==> src/rtl/jtag_tap_sync_controller.sv <==
// IEEE 1149.1 TAP controller clocked by the system clock. TCK/TMS/TDI arrive already
// synchronized; TCK edges are found by oversampling, and IR plus BYPASS/IDCODE/USER DRs are shifted.
module jtag_tap_sync_controller #(
  parameter int          IR_WIDTH = 4,
  parameter int          DR_WIDTH = 32,
  parameter logic [31:0] IDCODE   = 32'h4A61_8001
) (
  input  logic                clock,
  input  logic                reset,
  input  logic                tckSync,
  input  logic                tmsSync,
  input  logic                tdiSync,
  output logic                tdo,
  output logic                tdoEnable,
  output logic [3:0]          tapState,
  output logic [IR_WIDTH-1:0] irValue,
  input  logic [DR_WIDTH-1:0] userCaptureIn,
  output logic [DR_WIDTH-1:0] userDrOut,
  output logic                userUpdate
);

  typedef enum logic [3:0] {
    TLR   = 4'hF, RTI   = 4'hC,
    SELDR = 4'h7, CAPDR = 4'h6, SHDR  = 4'h2, EX1DR = 4'h1,
    PSDR  = 4'h3, EX2DR = 4'h0, UPDR  = 4'h5,
    SELIR = 4'h4, CAPIR = 4'hE, SHIR  = 4'hA, EX1IR = 4'h9,
    PSIR  = 4'hB, EX2IR = 4'h8, UPIR  = 4'hD
  } tap_state_t;

  localparam logic [IR_WIDTH-1:0] IR_IDCODE = IR_WIDTH'(1);
  localparam logic [IR_WIDTH-1:0] IR_USER   = IR_WIDTH'(2);

  tap_state_t          state;
  tap_state_t          state_next;
  logic                tckPrev;
  logic                rise;
  logic                fall;
  logic [IR_WIDTH-1:0] irShift;
  logic [DR_WIDTH-1:0] drShift;
  logic [DR_WIDTH-1:0] dr_shifted;
  logic                bypassReg;
  logic                sel_idcode;
  logic                sel_user;

  assign rise       = tckSync & ~tckPrev;
  assign fall       = ~tckSync & tckPrev;
  assign sel_idcode = (irValue == IR_IDCODE);
  assign sel_user   = (irValue == IR_USER);
  assign tapState   = state;

  always_ff @(posedge clock or posedge reset) begin
    if (reset) begin
      state <= TLR;
    end else if (rise) begin
      state <= state_next;
    end
  end

  always_comb begin
    state_next = state;
    case (state)
      TLR:     state_next = tmsSync ? TLR   : RTI;
      RTI:     state_next = tmsSync ? SELDR : RTI;
      SELDR:   state_next = tmsSync ? SELIR : CAPDR;
      CAPDR:   state_next = tmsSync ? EX1DR : SHDR;
      SHDR:    state_next = tmsSync ? EX1DR : SHDR;
      EX1DR:   state_next = tmsSync ? UPDR  : PSDR;
      PSDR:    state_next = tmsSync ? EX2DR : PSDR;
      EX2DR:   state_next = tmsSync ? UPDR  : SHDR;
      UPDR:    state_next = tmsSync ? SELDR : RTI;
      SELIR:   state_next = tmsSync ? TLR   : CAPIR;
      CAPIR:   state_next = tmsSync ? EX1IR : SHIR;
      SHIR:    state_next = tmsSync ? EX1IR : SHIR;
      EX1IR:   state_next = tmsSync ? UPIR  : PSIR;
      PSIR:    state_next = tmsSync ? EX2IR : PSIR;
      EX2IR:   state_next = tmsSync ? UPIR  : SHIR;
      UPIR:    state_next = tmsSync ? SELDR : RTI;
      default: state_next = TLR;
    endcase
  end

  // IDCODE is a 32-bit chain inside the wider register, so TDI enters at bit 31 for it.
  always_comb begin
    dr_shifted = drShift >> 1;
    if (sel_idcode) begin
      dr_shifted[31] = tdiSync;
    end else begin
      dr_shifted[DR_WIDTH-1] = tdiSync;
    end
  end

  always_ff @(posedge clock or posedge reset) begin
    if (reset) begin
      tckPrev    <= 1'b0;
      irValue    <= IR_IDCODE;
      irShift    <= '0;
      drShift    <= '0;
      bypassReg  <= 1'b0;
      tdo        <= 1'b0;
      tdoEnable  <= 1'b0;
      userDrOut  <= '0;
      userUpdate <= 1'b0;
    end else begin
      tckPrev    <= tckSync;
      userUpdate <= 1'b0;
      if (rise) begin
        case (state)
          TLR:   irValue <= IR_IDCODE;
          CAPIR: irShift <= IR_WIDTH'(1);
          SHIR:  irShift <= {tdiSync, irShift[IR_WIDTH-1:1]};
          CAPDR: begin
            if (sel_idcode)    drShift   <= DR_WIDTH'(IDCODE);
            else if (sel_user) drShift   <= userCaptureIn;
            else               bypassReg <= 1'b0;
          end
          SHDR: begin
            if (sel_idcode || sel_user) drShift   <= dr_shifted;
            else                        bypassReg <= tdiSync;
          end
          default: ;
        endcase
      end
      // Output and update actions happen on TCK fall, using the state entered at the rise.
      if (fall) begin
        tdoEnable <= (state == SHIR) || (state == SHDR);
        case (state)
          SHIR:    tdo <= irShift[0];
          SHDR:    tdo <= (sel_idcode || sel_user) ? drShift[0] : bypassReg;
          default: tdo <= 1'b0;
        endcase
        if (state == UPIR) begin
          irValue <= irShift;
        end
        if ((state == UPDR) && sel_user) begin
          userDrOut  <= drShift;
          userUpdate <= 1'b1;
        end
      end
    end
  end

endmodule

==> config.mk <==
export PLATFORM = ihp-sg13g2
export DESIGN_NAME = jtag_tap_sync_controller
export DESIGN_NICKNAME = d
export VERILOG_FILES = /design/src/rtl/jtag_tap_sync_controller.sv
export SDC_FILE = /design/constraint.sdc
export NUM_CORES = 1
export LEC_CHECK = 0
export BUFFER_PORTS_ARGS = -buffer_cell sg13g2_buf_2
export CAP_MARGIN = 20
export CORE_AREA = 22 22 140 143
export DETAILED_ROUTE_END_ITERATION = 12
export DIE_AREA = 0 0 162 165
export HOLD_SLACK_MARGIN = 0.03
export PLACE_DENSITY = 0.79
export SETUP_SLACK_MARGIN = 0.15
export SLEW_MARGIN = 40
export SYNTH_ARGS = -nofsm -noshare
export SYNTH_HDL_FRONTEND = slang
export SYNTH_SLANG_ARGS = --single-unit
==> constraint.sdc <==
create_clock -name clock -period 2.6 [get_ports clock]
set_input_delay 0.39 -clock clock [delete_from_list [all_inputs] [get_ports clock]]
set_output_delay 0.39 -clock clock [all_outputs]
set_load 0.1 [all_outputs]
==> results.ini, run 1 <==
[cts]
clk_latency_ns=0.34
postCtsSetupBuffers=0
clk_path_buf_depth=2
cts.htree.levels=4
hold_buffers=0
post_cts_resized=0
clk_pin_slew_ns=0.03
root_buffer=buf_4
cts_buffers=17
cts_tree=done
clkSinkCount=81

[sta]
fmax_mhz=620
fin_tns_setup_ns=0
min_period_over_period_pct=62.1
drv_fanout=1
setup_violations=0
finalHoldViolations=0
clock_skew_ns=0.00534
maxSlewHeadroom_pct=83.2
finalMaxSlewViolations=0
worstMarginPinSlew_ns=0.421
fin_crit_ns=1.61
rsz0062_at_grt=no

[place]
place_area_mm2=0.00736
io_buffers=79
dp_hpwl_mm=9.86
place_congestion=0.517

[route]
wl_per_cell_um=27.8
viasPerCell=6.25
via_count=2832
drt_iter0_drc=118
dr.pass1.iters=7
drtAntennaViolNets=0
drc_errors=0
drt-total-wl_mm=12.6

[synthesis]
netlist_instances=328
yosys.area_share.simple_pct=9.62
ys_seq_area_share_pct=58.9
synthTopCellsByCount=dfrbpq_1, mux2_1, a22oi_1, nor2_1
yosys_register_bits=81
synth_top_area_share_pct=58.9
synth_area_leaders=dfrbpq_1, mux2_1, a22oi_1, a21oi_1, buf_8
synth_xor_area_share_pct=0.216
synth_nets=365
synth-compound-area-share_pct=11.3
synth_cell_types=25
synth_comb_area_leader=multiplexers
syn_avg_cell_area_um2=20.5
syn_area_mm2=0.00674
synth_top_cell_by_area=dfrbpq_1
synth.most_common_cell=dfrbpq_1
ys_warn_count=1
synthMuxAreaShare_pct=12.1
synthFlopType=dfrbpq_1

[setup_path]
critPathKind=reg2reg
worstPathRequired_ns=2.81
cpPeakStageDelay_ns=0.31
worstPathCellList=buf_1, nand3b_1, nor4_2, buf_1, buf_1, buf_1, nor2_1, a21oi_1
crit_fanout=8
cp_slowest_cell=nor4_2
endpoint_kind=flop
crit_top_cell=buf_1
path_buf_inv=4
cp_top_family=buffers and inverters
start_kind=flop
cp_data_arrival_time_ns=1.83

[status]
violations=max-fanout violations
status=complete, but fails checks

[floorplanning]
rows=31
core_area_mm2=0.0138
tap_cells=0
die_area_mm2=0.0267
chipWidth_um=162
start_util_pct=48.9
die_y_um=165
ioPinCount=80

[power]
powerDensity_mw_per_mm2=555
fin_total_pwr_mw=4.35
max-vdd-ir-drop_v=0.00503
leakage_nw=418

[layout]
fillers=737
syn_to_final_growth_pct=16.3
postLayoutCellArea_mm2=0.00783
drive_above_1_share_pct=22.5
utilization_pct=56.8
n_antenna_cell=0
final_net_count=477

[global_routing]
grt_max_degree=17
grt_use_total_pct=6.55
grt_pass1_vias=2875
antenna_found_initial=0
grt_pass1_wl_mm=19.2
grt.overflow.total=0

[job]
cap_violations=0

[hold_path]
hold_class=in2reg

[flip-flops by register name, summed over array words and instances (netlist names)]
signal and flops:
userUpdate 1, irValue 4, tdo 1, tckPrev 1, tdoEnable 1, drShift 32, irShift 4, userDrOut 32
bypassReg 1, tapState 4
[power breakdown]
group / total, mW / internal [mW] / switching, mW
registers: 2.35 / 2.17 / 0.179
logic: 1.18 / 0.381 / 0.797
clock network: 0.820 / 0.481 / 0.338
total: 4.35 / 3.03 / 1.31
[cell type report]
class	count	area, um^2	share of cell area [%]
Clock inverter	15	81.6	1.04
Sequential cell	81	3970	50.7
Timing Repair Buffer	116	989	12.6
Inverter	29	158	2.02
Multi-Input combinational cell	195	2240	28.6
Clock buffer	17	392	5.00
[layer usage]
metal	vias to the layer above	part of all wire [%]	global-route usage (%)	wire length (um)
Metal1	1447	-	-	-
Metal2	1301	54	17.0	6730
Metal3	82	44	10.0	5480
Metal4	2	2.9	0.122	369
Metal5	-	0.032	0	4
[through the flow]
stage,setup slack [ns],hold slack [ns],cells
finish,0.986,0.168,453
global placement,0.910,0.279,421
global route,0.834,0.147,453
floorplan,0.598,0.263,328
CTS,0.991,0.158,453
detailed placement,0.828,0.292,421
[layout by cell type (no fill, tap or decap), drive strengths merged]
cell type / count
a21o: 1
a21oi: 29
a221oi: 1
a22oi: 36
and2: 5
buf: 133
dfrbpq: 81
inv: 44
mux2: 45
nand2: 4
nand2b: 6
nand3: 8
nand3b: 1
nor2: 32
nor2b: 8
nor3: 2
nor4: 6
o21ai: 9
or2: 1
xor2: 1
[cells by family after synthesis]
kind of cell,Yosys count
compound gates,76
xor+xnor,1
buf+inv,52
flops,81
mux,45
simple gates,73
[final timing paths]
| path | slack (ns) | cells after the start | end | from |
|---|---|---|---|---|
| worst max register to register | 0.99 | 8 | drShift[10] | tapState[3] |
| max in group asynchronous | 1.48 | 5 | drShift[22] | reset |
| worst max-delay path | 0.99 | 8 | drShift[10] | tapState[3] |
| worst min register to register | 0.30 | 2 | tdo | tdo |
| worst min-delay path | 0.17 | 1 | tckPrev | tckSync |
| min in group asynchronous | 0.39 | 2 | drShift[6] | reset |
(Power assumes the default switching activity.)
==> inputs of run 2 (changes only) <==
PLACE_DENSITY = 0.82   (was 0.79)
clock period = 1.4 ns   (was 2.6 ns; I/O delays follow)
==> results.ini, run 2 (synthesized netlist as in run 1, its figures left out) <==
[status]
status=complete, but fails checks  ; unchanged
violations=max-fanout violations  ; unchanged

[place]
place_congestion=0.518  ; was 0.517
dp.cells=434  ; was 421
place_ws_ns=0.156  ; was 0.828 ns
io_buffers=79  ; unchanged
dp_hpwl_mm=10.0  ; was 9.86 mm

[route]
viasPerCell=6.03  ; was 6.25
wl_per_cell_um=27.3  ; was 27.8 um
dr.pass1.iters=4  ; was 7
drtAntennaViolNets=0  ; unchanged
drt-total-wl_mm=12.8  ; was 12.6 mm
drc_errors=0  ; unchanged
via_count=2824  ; was 2,832
drt_iter0_drc=151  ; was 118

[power]
leakage_nw=409  ; was 418 nW
powerDensity_mw_per_mm2=1030  ; was 555 mW/mm^2
fin_total_pwr_mw=8.22  ; was 4.35 mW
pwr-share-comb_pct=28.3  ; was 27.1%
max-vdd-ir-drop_v=0.00839  ; was 0.00503 V
switchingPower_mw=2.47  ; was 1.31 mW
p_seq_share_pct=53.3  ; was 54.1%
switching_share_pct=30.1  ; was 30.2%
clkPwrFrac_pct=18.4  ; was 18.8%
internal_power_mw=5.75  ; was 3.03 mW

[global_routing]
grt.overflow.total=0  ; unchanged
grt_use_total_pct=6.70  ; was 6.55%
grt_pass1_vias=2884  ; was 2,875
grt_max_degree=17  ; unchanged
grt_pass1_wl_mm=19.8  ; was 19.2 mm
antenna_found_initial=0  ; unchanged

[cts]
clk_path_buf_depth=2  ; unchanged
clkSinkCount=81  ; unchanged
cts.htree.levels=4  ; unchanged
cts_buffers=17  ; unchanged
root_buffer=buf_4  ; unchanged
cts_tree=done  ; unchanged
clk_pin_slew_ns=0.03  ; about the same
clk_latency_ns=0.33  ; was 0.34 ns

[sta]
worst_slack_ns=0.197  ; was 0.986 ns
finalMaxSlewViolations=0  ; unchanged
fmax_mhz=832  ; was 620 MHz
finalHoldViolations=0  ; unchanged
drv_fanout=1  ; unchanged
worstMarginPinSlew_ns=0.365  ; was 0.421 ns
rsz0062_at_grt=yes  ; was no
fin_tns_setup_ns=0  ; unchanged
fin_crit_ns=1.20  ; was 1.61 ns
min_period_over_period_pct=85.9  ; was 62.1%
setup_violations=0  ; unchanged
clock_skew_ns=0.00305  ; was 0.00534 ns
maxSlewHeadroom_pct=85.4  ; was 83.2%

[floorplanning]
chipWidth_um=162  ; unchanged
core_area_mm2=0.0138  ; unchanged
start_util_pct=48.9  ; unchanged
die_y_um=165  ; unchanged
die_area_mm2=0.0267  ; unchanged
tap_cells=0  ; unchanged
ioPinCount=80  ; unchanged
rows=31  ; unchanged

[setup_path]
worstPathRequired_ns=1.61  ; was 2.81 ns
endpoint_kind=flop  ; unchanged
critPathKind=reg2reg  ; unchanged
cp_data_arrival_time_ns=1.42  ; was 1.83 ns
crit_fanout=8  ; unchanged
start_kind=flop  ; unchanged

[layout]
n_antenna_cell=0  ; unchanged
drive_above_1_share_pct=26.3  ; was 22.5%
top_regs=drShift x32, userDrOut x32  ; unchanged
mostFrequentLayoutCells=buf_2, dfrbpq_1, mux2_1, inv_1, a22oi_1  ; was dfrbpq_1, buf_2, mux2_1, inv_1, a22oi_1
layout_commonest_cell=buf_2
utilization_pct=58.2  ; was 56.8%
final_net_count=492  ; was 477
syn_to_final_growth_pct=19.0  ; was 16.3%
fin_cells=468  ; was 453

[job]
cap_violations=0  ; unchanged

[hold_path]
hold_class=in2reg  ; unchanged

==> run 2: cell count changes in the layout (fill, tap and decap cells not counted), sizes merged <==
cell         delta
buf            +14
dlygate4sd3     +1
==> run 2: metrics by stage <==
stage          hold WS, ns  instance area (um^2)
2_1_floorplan        0.242                  6740
3_3_place_gp         0.281                  7500
3_5_place_dp         0.276                  7500
4_1_cts             0.0730                  8000
5_1_grt             0.0474                  8020
6_report            0.0884                  8020
==> run 2: layout make-up <==
type,instances,area [um^2]
Fill cell,729,5760
Clock buffer,17,392
Timing Repair Buffer,131,1170
Inverter,29,160
Sequential cell,81,3970
Multi-Input combinational cell,195,2240
Clock inverter,15,81.6
==> run 2: critical path: stages (launching register included) <==
cell	delay, ns
dfrbpq_2	0.20
or2_1	0.16
nor4_2	0.13
nand3_1	0.11
buf_2	0.15
buf_2	0.17
mux2_1	0.16
==> run 2: power by group through the flow <==
stage	registers, mW	logic, mW	clock network [mW]
final	4.38	2.33	1.51
after global routing	4.44	2.54	1.62
after floorplan	4.66	1.50	0
after detailed placement	4.42	2.29	0
after global placement	4.40	2.21	0
after CTS	4.38	2.31	1.53
==> run 2: timing repair <==
action / CTS / global route
setup buffers: 0 / 1
pin swaps: 0 / 1
hold buffers: 1 / 0
resized for setup: 3 / 7
setup endpoints to repair: 6 / 50
endpoints found under the hold margin: 1 / 0
==> run 2: worst paths after layout <==
path                            cells after the start  slack (ns)            end             start
worst max-delay path                                6        0.20   userDrOut[3]        irValue[2]
worst min-delay path                                3        0.09     drShift[9]  userCaptureIn[9]
worst max register to register                      6        0.20   userDrOut[3]        irValue[2]
worst min register to register                      2        0.28     irValue[1]        irShift[1]
max in group asynchronous                           4        0.83  userDrOut[25]             reset
min in group asynchronous                           2        0.14   userDrOut[8]             reset
==> run 2: metal layers <==
metal   up-vias  GRT usage, %  wire length, um
Metal5        -             0                0
Metal2     1264          18.0             6840
Metal4        0        0.0175              442
Metal1     1481             -                -
Metal3       79          9.85             5490
==> inputs of run 3 (changes only) <==
MAX_ROUTING_LAYER = Metal4   (was default)
clock period = 1 ns   (was 1.4 ns; I/O delays follow)
==> results.ini, run 3 (synthesized netlist as in run 1, its figures left out) <==
[status]
status=complete, but fails checks  ; unchanged
violations=max-fanout violations, negative setup slack  ; was max-fanout violations

[floorplanning]
chipWidth_um=162  ; unchanged
tap_cells=0  ; unchanged
start_util_pct=48.9  ; unchanged
die_y_um=165  ; unchanged
core_area_mm2=0.0138  ; unchanged
rows=31  ; unchanged
die_area_mm2=0.0267  ; unchanged
ioPinCount=80  ; unchanged

[setup_path]
crit_top_cell=buf_8  ; was buf_2
worstPathCellList=nand3b_1, nor4_2, buf_8, buf_16, buf_8, nor2_2, a21oi_2  ; was or2_1, nor4_2, nand3_1, buf_2, buf_2, mux2_1
worstPathRequired_ns=1.21  ; was 1.61 ns
cp_slowest_cell=nor4_2  ; was dfrbpq_2
reg2regPathDepth=7  ; was 6
regToRegStartpoint=tapState[0]  ; was irValue[2]
cpPeakStageDelay_ns=0.25  ; was 0.20 ns
critPathKind=reg2reg  ; unchanged
reg2reg_to=drShift[7]  ; was userDrOut[3]
cp_data_arrival_time_ns=1.44  ; was 1.42 ns
crit_fanout=8  ; unchanged
start_kind=flop  ; unchanged
endpoint_kind=flop  ; unchanged
r2r_setup_slack_ns=-0.23  ; was 0.20 ns

[hold_path]
whs_path_depth=3  ; unchanged
hold_start=userCaptureIn[23]  ; was userCaptureIn[9]
hold_class=in2reg  ; unchanged
min_to=drShift[23]  ; was drShift[9]

[sta]
setup_violations=77  ; was 0
drv_fanout=1  ; unchanged
worst_slack_ns=-0.234  ; was 0.197 ns
clock_skew_ns=0.00330  ; was 0.00305 ns
finalMaxSlewViolations=0  ; unchanged
fmax_mhz=811  ; was 832 MHz
finalHoldViolations=0  ; unchanged
maxSlewHeadroom_pct=90.0  ; was 85.4%
worstMarginPinSlew_ns=0.252  ; was 0.365 ns
rsz0062_at_grt=yes  ; unchanged
min_period_over_period_pct=123  ; was 85.9%
fin_crit_ns=1.23  ; was 1.20 ns

[cts]
clkSinkCount=81  ; unchanged
clk_latency_ns=0.34  ; was 0.33 ns
clk_path_buf_depth=2  ; unchanged
cts_tree=done  ; unchanged
cts.htree.levels=4  ; unchanged
clk_pin_slew_ns=0.04  ; was 0.03 ns
cts_buffers=17  ; unchanged
root_buffer=buf_4  ; unchanged

[route]
metal3_length_mm=6.95  ; was 5.49 mm
drt_iter0_drc=330  ; was 151
drtAntennaViolNets=0  ; unchanged
drt-total-wl_mm=18.7  ; was 12.8 mm
viasPerCell=6.75  ; was 6.03
drc_errors=0  ; unchanged
via_count=3502  ; was 2,824
wl_metal4_mm=1.61  ; was 442 um
wl_metal2_mm=10.2  ; was 6.84 mm
wl_per_cell_um=36.1  ; was 27.3 um
dr.pass1.iters=4  ; unchanged

[power]
max-vdd-ir-drop_v=0.0116  ; was 0.00839 V
fin_total_pwr_mw=14.7  ; was 8.22 mW
powerDensity_mw_per_mm2=1390  ; was 1030 mW/mm^2
leakage_nw=348  ; was 409 nW

[layout]
syn_to_final_growth_pct=57.8  ; was 19.0%
utilization_pct=77.1  ; was 58.2%
fillers=433  ; was 729
final_net_count=543  ; was 492
drive_above_1_share_pct=52.6  ; was 26.3%
top_regs=drShift x32, userDrOut x32  ; unchanged
mostFrequentLayoutCells=buf_8, buf_2, mux2_1, dfrbpq_1, dfrbpq_2  ; was buf_2, dfrbpq_1, mux2_1, inv_1, a22oi_1
n_antenna_cell=0  ; unchanged
layout_commonest_cell=buf_8  ; was buf_2
postLayoutCellArea_mm2=0.0106  ; was 0.00802 mm^2

[global_routing]
antenna_found_initial=0  ; unchanged
grt.overflow.total=0  ; unchanged
grt_pass1_vias=3415  ; was 2,884
grt_use_total_pct=12.6  ; was 6.70%
grt_max_degree=17  ; unchanged
grt_pass1_wl_mm=26.4  ; was 19.8 mm

[place]
dp_hpwl_mm=10.6  ; was 10.0 mm
place_area_mm2=0.00808  ; was 0.00750 mm^2
place_congestion=0.638  ; was 0.518
io_buffers=79  ; unchanged

[job]
cap_violations=0  ; unchanged

[run 3: final cells by class]
cell class | count | area, um^2 | share of cell area, %
sequential | 81 | 4040 | 38.0
timing repair buffer | 182 | 3340 | 31.4
multi-input combinational | 195 | 2550 | 24.0
clock buffer | 17 | 392 | 3.69
inverter | 29 | 225 | 2.12
clock inverter | 15 | 81.6 | 0.768
[run 3: where the power goes]
group | switching, mW | internal [mW] | total [mW]
clock | 0.939 | 1.25 | 2.19
combinational | 3.11 | 3.11 | 6.22
sequential | 0.620 | 5.70 | 6.32
total | 4.67 | 10.1 | 14.7
[run 3: worst max path at each step]
stage	start	endpoint	slack, ns	cells after the start
finish	tapState[0]	drShift[7]	-0.23	7
global route	tapState[3]	drShift[7]	-0.28	7
CTS	tapState[0]	userDrOut[12]	-0.10	6
detailed placement	tapState[3]	drShift[2]	-0.15	7
global placement	tapState[3]	drShift[22]	-0.06	5
floorplan	irValue[3]	drShift[0]	-0.12	4
[run 3: metal layers]
layer,share of wire (%),GRT usage (%)
Metal3,37,11.6
Metal5,0,-
Metal2,54,26.1
Metal4,8.6,0.436
[run 3: what timing repair did]
item / CTS / global route
setup buffers: 18 / 6
endpoints found under the setup margin: 123 / 120
pin swaps: 14 / 16
resized for setup: 184 / 64
gates cloned: 0 / 0
hold buffers: 6 / 1
endpoints found under the hold margin: 6 / 1
[run 3: worst max-delay path: cells and delay by family, from the launching register on]
kind            cells  cell delay, ns
flops               1            0.21
simple gates        3            0.48
buf+inv             3            0.34
compound gates      1            0.07
[run 3: metrics by stage]
stage                     worst slack [ns]  instances  hold slack, ns  TNS (ns)
after floorplan                     -0.116        328           0.182     -6.18
after global placement             -0.0611        456           0.286     -2.00
after detailed placement            -0.155        456           0.296     -5.85
after CTS                           -0.102        512          0.0317     -5.18
after global routing                -0.280        519          0.0277    -13.68
final                               -0.234        519          0.0450    -10.09
